## config.mk

```make
export PLATFORM = ihp-sg13g2
export DESIGN_NAME = cordic_post_scaler
export DESIGN_NICKNAME = d
export VERILOG_FILES = /design/src/rtl/cordic_post_scaler.sv
export SDC_FILE = /design/constraint.sdc
export NUM_CORES = 2
export LEC_CHECK = 0
export BUFFER_PORTS_ARGS = -buffer_cell sg13g2_buf_2
export CORE_MARGIN = 18
export CORE_UTILIZATION = 30
export DETAILED_ROUTE_END_ITERATION = 7
export GPL_ROUTABILITY_DRIVEN = 1
export PLACE_DENSITY_LB_ADDON = 0.3
export SYNTH_ARGS = -nofsm -noshare
export SYNTH_HDL_FRONTEND = slang
export SYNTH_SLANG_ARGS = --single-unit
```

## constraint.sdc

```tcl
create_clock -name i_clk -period 12.4 [get_ports i_clk]
set_clock_uncertainty 0.05 [all_clocks]
set_input_delay 0.62 -clock i_clk [delete_from_list [all_inputs] [get_ports i_clk]]
set_output_delay 0.62 -clock i_clk [all_outputs]
set_load 0.1 [all_outputs]
```

## src/rtl/cordic_post_scaler.sv

```systemverilog
// Purpose: removes CORDIC gain from vectoring-mode x (round-half-up, saturate) and buffers results in a show-ahead FIFO.
// Latency: input sampled at edge N is visible on the outputs after edge N+2 (empty FIFO); one result per clock.
// Backpressure: the input cannot be stalled; i_out_ready drains the FIFO, and a write into a full FIFO is dropped and flagged.
//
// Ports:
//   i_clk, i_rst              clock, synchronous active-high reset
//   i_valid, i_x/y/z          CORDIC result stream (signed Q INTEGER_BITS.FRACTIONAL_BITS)
//   i_mode, i_rot_en          2-bit signed mode (-1 hyp, 0 lin, 1 circ), rotation flag
//   i_out_ready               consumer ready
//   o_valid, o_x/y/z          FIFO head (all data/flags forced to 0 when o_valid = 0)
//   o_mode, o_rot_en, o_sat   carried flags and per-result saturation flag
//   o_overflow, o_count       sticky drop flag, FIFO occupancy
module cordic_post_scaler #(
    parameter int INTEGER_BITS    = 3,
    parameter int FRACTIONAL_BITS = 30,
    parameter int COEF_FRAC       = 30,
    parameter int FIFO_DEPTH      = 8
) (
    input  logic                                    i_clk,
    input  logic                                    i_rst,
    input  logic                                    i_valid,
    input  logic [INTEGER_BITS+FRACTIONAL_BITS-1:0] i_x,
    input  logic [INTEGER_BITS+FRACTIONAL_BITS-1:0] i_y,
    input  logic [INTEGER_BITS+FRACTIONAL_BITS-1:0] i_z,
    input  logic [1:0]                              i_mode,
    input  logic                                    i_rot_en,
    input  logic                                    i_out_ready,
    output logic                                    o_valid,
    output logic [INTEGER_BITS+FRACTIONAL_BITS-1:0] o_x,
    output logic [INTEGER_BITS+FRACTIONAL_BITS-1:0] o_y,
    output logic [INTEGER_BITS+FRACTIONAL_BITS-1:0] o_z,
    output logic [1:0]                              o_mode,
    output logic                                    o_rot_en,
    output logic                                    o_sat,
    output logic                                    o_overflow,
    output logic [$clog2(FIFO_DEPTH):0]             o_count
);

    localparam int W    = INTEGER_BITS + FRACTIONAL_BITS;
    localparam int CW   = COEF_FRAC + 2;
    localparam int PW   = W + CW;
    localparam int AW   = $clog2(FIFO_DEPTH);
    localparam int CNTW = AW + 1;

    // Gain-removal coefficients, unsigned Q2.COEF_FRAC. $rtoi limits COEF_FRAC to 30.
    localparam logic [CW-1:0] C_CIRC = CW'($rtoi(0.6072529350 * (2.0 ** COEF_FRAC) + 0.5));
    localparam logic [CW-1:0] C_HYP  = CW'($rtoi(1.2074970678 * (2.0 ** COEF_FRAC) + 0.5));

    localparam logic signed [PW-1:0] HALF  = {{(PW-COEF_FRAC){1'b0}}, 1'b1, {(COEF_FRAC-1){1'b0}}};
    localparam logic signed [PW-1:0] SMAX  = {{(PW-W+1){1'b0}}, {(W-1){1'b1}}};
    localparam logic signed [PW-1:0] SMIN  = {{(PW-W+1){1'b1}}, {(W-1){1'b0}}};

    typedef struct packed {
        logic [W-1:0] x;
        logic [W-1:0] y;
        logic [W-1:0] z;
        logic [1:0]   mode;
        logic         rot_en;
        logic         sat;
    } ent_t;

    // ---------------- stage 1: capture and coefficient select ----------------
    logic          s1_vld_q, s1_vld_d;
    logic [W-1:0]  s1_x_q, s1_x_d, s1_y_q, s1_y_d, s1_z_q, s1_z_d;
    logic [1:0]    s1_mode_q, s1_mode_d;
    logic          s1_rot_q, s1_rot_d;
    logic [CW-1:0] s1_coef_q, s1_coef_d;
    logic          s1_byp_q, s1_byp_d;

    always_comb begin
        s1_vld_d  = i_valid;
        s1_x_d    = s1_x_q;
        s1_y_d    = s1_y_q;
        s1_z_d    = s1_z_q;
        s1_mode_d = s1_mode_q;
        s1_rot_d  = s1_rot_q;
        s1_coef_d = s1_coef_q;
        s1_byp_d  = s1_byp_q;
        if (i_valid) begin
            s1_x_d    = i_x;
            s1_y_d    = i_y;
            s1_z_d    = i_z;
            s1_mode_d = i_mode;
            s1_rot_d  = i_rot_en;
            s1_coef_d = '0;
            s1_byp_d  = 1'b1;
            // Only vectoring results carry the gain; 2'b10 is not a real mode and is bypassed.
            if (!i_rot_en && i_mode == 2'b01) begin
                s1_coef_d = C_CIRC;
                s1_byp_d  = 1'b0;
            end else if (!i_rot_en && i_mode == 2'b11) begin
                s1_coef_d = C_HYP;
                s1_byp_d  = 1'b0;
            end
        end
    end

    // ---------------- stage 2: full-precision product ----------------
    logic                 s2_vld_q, s2_vld_d;
    logic signed [PW-1:0] s2_p_q, s2_p_d;
    logic [W-1:0]         s2_x_q, s2_x_d, s2_y_q, s2_y_d, s2_z_q, s2_z_d;
    logic [1:0]           s2_mode_q, s2_mode_d;
    logic                 s2_rot_q, s2_rot_d;
    logic                 s2_byp_q, s2_byp_d;

    always_comb begin
        s2_vld_d  = s1_vld_q;
        s2_p_d    = s2_p_q;
        s2_x_d    = s2_x_q;
        s2_y_d    = s2_y_q;
        s2_z_d    = s2_z_q;
        s2_mode_d = s2_mode_q;
        s2_rot_d  = s2_rot_q;
        s2_byp_d  = s2_byp_q;
        if (s1_vld_q) begin
            // Signed x times unsigned coefficient: zero-extend C so it stays positive.
            s2_p_d    = $signed({{(PW-W){s1_x_q[W-1]}}, s1_x_q}) *
                        $signed({{(PW-CW){1'b0}}, s1_coef_q});
            s2_x_d    = s1_x_q;
            s2_y_d    = s1_y_q;
            s2_z_d    = s1_z_q;
            s2_mode_d = s1_mode_q;
            s2_rot_d  = s1_rot_q;
            s2_byp_d  = s1_byp_q;
        end
    end

    // ---------------- stage 3: round half-up, saturate (combinational into FIFO) ----------------
    logic signed [PW-1:0] p_rnd;
    logic signed [PW-1:0] r_full;
    ent_t                 s3_ent;

    always_comb begin
        p_rnd  = s2_p_q + HALF;
        r_full = p_rnd >>> COEF_FRAC;
        s3_ent = '0;
        s3_ent.y      = s2_y_q;
        s3_ent.z      = s2_z_q;
        s3_ent.mode   = s2_mode_q;
        s3_ent.rot_en = s2_rot_q;
        if (s2_byp_q) begin
            s3_ent.x = s2_x_q;
        end else if (r_full > SMAX) begin
            s3_ent.x   = SMAX[W-1:0];
            s3_ent.sat = 1'b1;
        end else if (r_full < SMIN) begin
            s3_ent.x   = SMIN[W-1:0];
            s3_ent.sat = 1'b1;
        end else begin
            s3_ent.x = r_full[W-1:0];
        end
    end

    // ---------------- show-ahead FIFO ----------------
    ent_t            mem_q [FIFO_DEPTH];
    ent_t            mem_d [FIFO_DEPTH];
    logic [AW-1:0]   wr_ptr_q, wr_ptr_d, rd_ptr_q, rd_ptr_d;
    logic [CNTW-1:0] count_q, count_d;
    logic            ovf_q, ovf_d;
    logic            pop, push, full;

    always_comb begin
        full = (count_q == CNTW'(FIFO_DEPTH));
        pop  = (count_q != '0) && i_out_ready;
        // A pop on the same edge frees the slot, so a full FIFO still accepts the write.
        push = s2_vld_q && (!full || pop);

        mem_d    = mem_q;
        wr_ptr_d = wr_ptr_q;
        rd_ptr_d = rd_ptr_q;
        ovf_d    = ovf_q | (s2_vld_q && full && !pop);
        count_d  = count_q + CNTW'(push) - CNTW'(pop);
        if (push) begin
            mem_d[wr_ptr_q] = s3_ent;
            wr_ptr_d        = wr_ptr_q + AW'(1);
        end
        if (pop) begin
            rd_ptr_d = rd_ptr_q + AW'(1);
        end
    end

    always_ff @(posedge i_clk) begin
        if (i_rst) begin
            s1_vld_q  <= 1'b0;
            s1_x_q    <= '0;
            s1_y_q    <= '0;
            s1_z_q    <= '0;
            s1_mode_q <= '0;
            s1_rot_q  <= 1'b0;
            s1_coef_q <= '0;
            s1_byp_q  <= 1'b1;
            s2_vld_q  <= 1'b0;
            s2_p_q    <= '0;
            s2_x_q    <= '0;
            s2_y_q    <= '0;
            s2_z_q    <= '0;
            s2_mode_q <= '0;
            s2_rot_q  <= 1'b0;
            s2_byp_q  <= 1'b1;
            wr_ptr_q  <= '0;
            rd_ptr_q  <= '0;
            count_q   <= '0;
            ovf_q     <= 1'b0;
        end else begin
            s1_vld_q  <= s1_vld_d;
            s1_x_q    <= s1_x_d;
            s1_y_q    <= s1_y_d;
            s1_z_q    <= s1_z_d;
            s1_mode_q <= s1_mode_d;
            s1_rot_q  <= s1_rot_d;
            s1_coef_q <= s1_coef_d;
            s1_byp_q  <= s1_byp_d;
            s2_vld_q  <= s2_vld_d;
            s2_p_q    <= s2_p_d;
            s2_x_q    <= s2_x_d;
            s2_y_q    <= s2_y_d;
            s2_z_q    <= s2_z_d;
            s2_mode_q <= s2_mode_d;
            s2_rot_q  <= s2_rot_d;
            s2_byp_q  <= s2_byp_d;
            wr_ptr_q  <= wr_ptr_d;
            rd_ptr_q  <= rd_ptr_d;
            count_q   <= count_d;
            ovf_q     <= ovf_d;
        end
    end

    // Storage needs no reset: entries are only visible through count_q.
    always_ff @(posedge i_clk) begin
        mem_q <= mem_d;
    end

    // ---------------- outputs ----------------
    ent_t head;

    always_comb begin
        head       = mem_q[rd_ptr_q];
        o_valid    = (count_q != '0);
        o_count    = count_q;
        o_overflow = ovf_q;
        o_x        = o_valid ? head.x      : '0;
        o_y        = o_valid ? head.y      : '0;
        o_z        = o_valid ? head.z      : '0;
        o_mode     = o_valid ? head.mode   : '0;
        o_rot_en   = o_valid ? head.rot_en : 1'b0;
        o_sat      = o_valid ? head.sat    : 1'b0;
    end

endmodule
```

== Word level (Yosys, flattened, before mapping) ==
Index checks and enable logic that the tools add are counted.
W data, S select, Z words.

* Add/subtract/negate cells: 5
* Multipliers: 1
* Div/mod/pow operators: 0
* Magnitude comparators: 5
* Equality and inequality tests: 3
* Shift operators: 0
* Multiplexer cells: 22
* Bitwise gates (word level): 3
* Reduce and logical (&&, ||, !) cells: 12

{| class="wikitable"
|+ Operators by type and width
! cell !! count
|-
| $bwmux W824 || 1
|-
| $bmux W103 S3 || 1
|-
| $demux W103 S3 || 1
|-
| $mux W103 || 3
|-
| $mux W33 || 6
|-
| $add A65 B31 Y65 const B || 1
|-
| $mul A33 B33 Y65 || 1
|-
| $mux W31 || 2
|-
| $gt A35 B33 Y1 const B || 1
|-
| $lt A35 B33 Y1 const B || 1
|-
| $ge A4 B4 Y1 const B || 2
|-
| $not A3 Y4 || 2
|-
| $logic_and A1 B1 Y1 || 7
|-
| $mux W1 || 7
|-
| $add A3 B1 Y3 const B || 2
|-
| $add A4 B1 Y4 || 1
|-
| $eq A4 B4 Y1 const B || 1
|-
| $lt A4 B1 Y1 const B || 1
|-
| $reduce_bool A4 Y1 || 1
|-
| $sub A4 B1 Y4 || 1
|-
| $logic_not A1 Y1 || 3
|-
| $eq A2 B1 Y1 const B || 1
|-
| $eq A2 B2 Y1 const B || 1
|-
| $mux W2 || 1
|-
| 2 further kinds || 2
|}

* Flip-flop bits (word level): 1140
* Bits in latches: 0
* Memory bits (writable): 0
* ROM bits: 0
* Bits of input ports: 106
* Output and inout bits: 109
* Memories: 0

== Longest topological paths before layout ==
* Depth after elaboration: 6
* Gate-level depth with buffers: 46
* Gate-level depth less buffers: 29

== Worst setup path before layout ==
No wires, ideal clock.

* Path type: register to register
* Start: register s1_coef_q[27]
* End: register s2_p_q[52]
* Library setup time: 0.124 ns
* Arrival: 4.371 ns
* Data required time: 12.226 ns
* Setup slack: 7.855 ns
* Cell stages (with the launch flop): 41
* Path buffers: 11
* Clock period less this slack: 4.545 ns
* Cells stage by stage: dfrbpq_1 -> buf_8 -> buf_16 -> buf_16 -> buf_16 -> buf_16 -> a21o_1 -> and2_1 -> o21ai_1 -> xnor2_1 -> xor2_1 -> xor2_1 -> mux2_1 -> nor2_1 -> mux2_1 -> nand4_1 -> nand4_1 -> buf_2 -> (+5 left out) -> nand4_1 -> buf_4 -> nor2_1 -> and4_1 -> buf_4 -> nor2b_1 -> nor4_2 -> o21ai_1 -> buf_4 -> a21oi_2 -> o21ai_1 -> buf_4 -> a21oi_2 -> nor3_2 -> nor2_2 -> xnor2_1 -> a21oi_2 -> nor2_2

* Longest elaborated chain between the ends: 1

{| class="wikitable"
|+ Ends and longest elaborated chain
! what !! RTL line !! text
|-
| start, declared || 67 || <nowiki>logic [CW-1:0] s1_coef_q, s1_coef_d;</nowiki>
|-
| start signal, assigned || 211 || <nowiki>s1_coef_q <= s1_coef_d;</nowiki>
|-
| $mul A33 B33 Y65 || 117 || <nowiki>s2_p_d = $signed({{(PW-W){s1_x_q[W-1]}}, s1_x_q}) *</nowiki>
|-
| end signal, assigned || 214 || <nowiki>s2_p_q <= s2_p_d;</nowiki>
|-
| end, declared || 100 || <nowiki>logic signed [PW-1:0] s2_p_q, s2_p_d;</nowiki>
|}

Every way passes these cells.
A chain may end at the register's enable or synchronous reset.

== Worst setup path in the final report ==
* Start: register s1_coef_q[26]
* End: register s2_p_q[52]

The elaborated chain is that of the path after synthesis.

==> summary.md <==
| Metric | Value |
|---|---|
| Achievable Freq | `between 100 and 150 MHz` |
| Final period utilization | `0.589` |
| Total congestion overflow | `0` |
| Critical Path AT | `roughly 7500 ps` |
| Worst R2R Path Depth | `38` |
| Hold Fails Final Rpt | `0` |
| Metal4 Use GR | `0.00408` |
| Hold Startpoint | `mem_q[809]` |
| Synth cell types | `42` |
| FF+latch area | `roughly 53000 sq um` |
| Most Frequent Cell on Critical Path | `buf_1` |
| First-pass GRT wire length | `about 710000 um` |
| Multi-input logic area | `110000 sq um` |
| Post-synth top flop | `dfrbpq_1` |
| Placed Instances | `13500` |
| Maximum VDD drop | `0.00375 V` |
| Outcome | `complete, but fails checks` |
| FILL cells | `40500` |
| PortBufs | `between 200 and 250` |
| FP Rows | `~210` |
| CTS HTree Levels | `5` |
| Worst Path Required | `approximately 13000 ps` |
| Clock group share of total power | `0.359` |
| All-Layer GR Usage | `0.0914` |
| Register area share after synthesis | `0.290` |
| Cell taking the most area after synthesis | `dfrbpq_1` |
| Post-synthesis cell count | `about 13000` |
| Leading cell types in the layout, fill and taps excluded | `nand2_1, buf_1, o21ai_1` |
| Crit path capture type | `flip-flop` |
| Maximum clock insertion buffer count | `4` |
| Final setup violation count | `0` |
| Critical Path Source Type | `flip-flop` |
| Largest net degree at the start of global routing | `9` |
| Flop pwr share | `0.490` |
| Switching power | `between 2 and 2.5 mW` |
| MaxCap Viol Count | `0` |
| # nets final | `13700` |
| Layout cell share with drive strength beyond 1 | `0.0362` |
| Crit path capture | `s2_p_q[52]` |
| Cts bufs inserted | `between 150 and 200` |
| Cell-internal power | `7.85 mW` |
| Total Neg Setup Slack | `0 ps` |
| Yosys reg bits | `between 1000 and 1500` |
| Hpwl dp | `between 400000 and 500000 um` |
| Core area | `a little over 600000 sq um` |
| Metal3 Use GR | `0.158` |
| Via-to-Cell Ratio | `about 6.7` |
| Top-Level Pins | `roughly 220` |
| Setup repair bufs after CTS | `0` |
| Crit-path max FO | `8` |
| Lkg Pwr | `approximately 27000 nW` |
| Least-Margin Pin Slew | `1040 ps` |
| DR iter-0 viols | `6738` |
| RSZ-0062 raised after global routing | `no` |
| Slew Limit Fails | `0` |
| Largest cells by area after synthesis | `dfrbpq_1, xnor2_1, mux2_1` |
| Cell area after synthesis | `~180000 sq um` |
| Share of the synthesized area in the top cell type | `0.290` |
| Violated checks | `max-fanout violations` |
| Chip width | `between 800 and 900 um` |
| Syn_area_per_cell | `14.2 sq um` |
| PostCTS Resize Cnt | `0` |
| Critical register-to-register path endpoint | `s2_p_q[52]` |
| Tap cells | `0` |
| Crit path launch | `s1_coef_q[26]` |
| Reg2Reg Setup Slack | `just over 5000 ps` |
| Leading cell type in the layout, fill and taps excluded | `nand2_1` |
| CTS tree | `built` |
| Busiest layer in global routing | `Metal2` |
| Max stage delay on crit path | `approximately 340 ps` |
| Metal2 Use GR | `0.207` |
| Slew headroom | `0.585` |
| Sw Ratio | `0.207` |
| Chip height | `816 um` |
| Wire per inst | `approximately 36 um` |
| Post-Layout Cell Count | `about 14000` |
| Clk Latency, worst-skew pair | `450 ps` |
| Gate power share | `0.150` |
| Drc violations | `0` |
| Area delta synth->final | `4.66%` |
| Max-fanout violation count | `1` |
| Power Density | `about 52 nW/um^2` |
| Routed Antenna Nets | `0` |
| Vias post-DR | `91500` |
| Full die area | `roughly 670000 sq um` |
| Clk root buf | `buf_16` |
| Antenna violations before repair | `6` |
| HP Class | `reg -> reg` |
| Vias in the first global route | `between 80000 and 90000` |
| Clk slew on worst S/H paths | `40 ps` |
| Clock sinks | `1081` |
| CP max stage cell | `o21ai_1` |
| GP Congestion | `0.568` |
| Post-Route WL | `494000 um` |
| Setup CP Type | `reg -> reg` |
| Drt first pass iters | `7` |
| Starting density of the core | `0.301` |
| Ys Warns | `1` |
| Hold_buf cts | `0` |
| Min Tclk post-route | `7300 ps` |
| FF-to-FF Start | `s1_coef_q[26]` |
## final cells by class
class                      instances  area share
antenna                            3   0.0000855
clock buffer                     202      0.0479
clock inverter                     2   0.0000760
inverter                         195     0.00562
multi-input combinational       9736       0.574
sequential                      1081       0.277
tie                             1081      0.0411
timing repair buffer            1366      0.0539
## per-layer routing
| metal | share of wire | routed length, um |
|---|---|---|
| Metal2 | 0.46 | 229000 |
| Metal3 | 0.47 | 233000 |
| Metal4 | 0.058 | 28900 |
| Metal5 | 0.0053 | 2620 |
## worst max-delay path, delay by kind of cell (launching register included)
kind | cells | cell delay [ps]
buffers and inverters | 9 | 1880
xor gates and xnor gates | 9 | 1650
and+or+nand+nor | 11 | 1570
AOI/OAI and AO/OA | 8 | 1550
DFF | 1 | 230
muxes | 1 | 190
## synthesized netlist by cell type, types with 2 or more instances
| library cell | number |
|---|---|
| a21o_1 | 341 |
| a21oi_1 | 1032 |
| a21oi_2 | 21 |
| a221oi_1 | 207 |
| a22oi_1 | 225 |
| and2_1 | 271 |
| and3_1 | 71 |
| and3_2 | 2 |
| and4_1 | 54 |
| buf_1 | 1099 |
| buf_16 | 24 |
| buf_2 | 325 |
| buf_4 | 187 |
| buf_8 | 173 |
| dfrbpq_1 | 1081 |
| inv_1 | 188 |
| inv_2 | 7 |
| mux2_1 | 765 |
| mux4_1 | 207 |
| nand2_1 | 1497 |
| nand2_2 | 5 |
| nand2b_1 | 440 |
| nand2b_2 | 4 |
| nand3_1 | 340 |
| nand3b_1 | 65 |
| nand4_1 | 124 |
| nor2_1 | 794 |
| nor2_2 | 15 |
| nor2b_1 | 193 |
| nor2b_2 | 4 |
| nor3_1 | 214 |
| nor3_2 | 5 |
| nor4_1 | 53 |
| nor4_2 | 12 |
| o21ai_1 | 1103 |
| or2_1 | 134 |
| or3_1 | 66 |
| or4_1 | 16 |
| xnor2_1 | 1066 |
| xor2_1 | 389 |
## stage by stage
| step | power, mW | util | cell area, sq um | setup slack (ps) | hold WS (ps) |
|---|---|---|---|---|---|
| 2_1_floorplan | 6.13 | - | 190000 | 7850 | 212 |
| 3_3_place_gp | 6.39 | 0.300 | 182000 | 5430 | 220 |
| 3_5_place_dp | 6.39 | 0.300 | 182000 | 5320 | 225 |
| 4_1_cts | 9.93 | 0.315 | 191000 | 5190 | 83.7 |
| 5_1_grt | 10.2 | 0.315 | 191000 | 4600 | 104 |
| 6_report | 9.93 | 0.315 | 191000 | 5100 | 228 |
## state kept, by name, indices dropped and copies added (netlist names), 3 cells and up
register / flops
s2_x_q: 33
s1_z_q: 33
wr_ptr_q: 3
s1_coef_q: 3
s2_y_q: 33
mem_q: 824
s1_y_q: 33
s2_z_q: 33
o_count: 4
s1_x_q: 33
s2_p_q: 35
rd_ptr_q: 3
## cell families (layout without fill, tap and decap cells)
logic type / count (synthesis) / count (layout) / synth area share
buf+inv: 2003 / 1765 / 0.109
xor+xnor: 1455 / 1455 / 0.116
other cells: 1 / 1084 / 0.0000398
compound gates: 2930 / 2930 / 0.161
mux: 972 / 972 / 0.119
flops: 1081 / 1081 / 0.290
simple gates: 4379 / 4379 / 0.204
## how the worst min path moves through the flow
| stage | endpoint | slack, ps | cells past startpoint |
|---|---|---|---|
| 2_1_floorplan | mem_q[817] | 210 | 2 |
| 3_3_place_gp | mem_q[308] | 220 | 2 |
| 3_5_place_dp | mem_q[809] | 230 | 2 |
| 4_1_cts | s1_x_q[14] | 80 | 3 |
| 5_1_grt | s1_x_q[17] | 100 | 3 |
| 6_report | mem_q[809] | 230 | 2 |
## power groups by stage
stage | combinational (mW) | clock (mW) | sequential, mW
4_1_cts | 1.48 | 3.58 | 4.87
6_report | 1.49 | 3.57 | 4.87
3_5_place_dp | 1.48 | 0 | 4.91
5_1_grt | 1.60 | 3.71 | 4.88
2_1_floorplan | 1.24 | 0 | 4.89
3_3_place_gp | 1.48 | 0 | 4.91
Note: power is estimated with default switching activity, not from simulation.
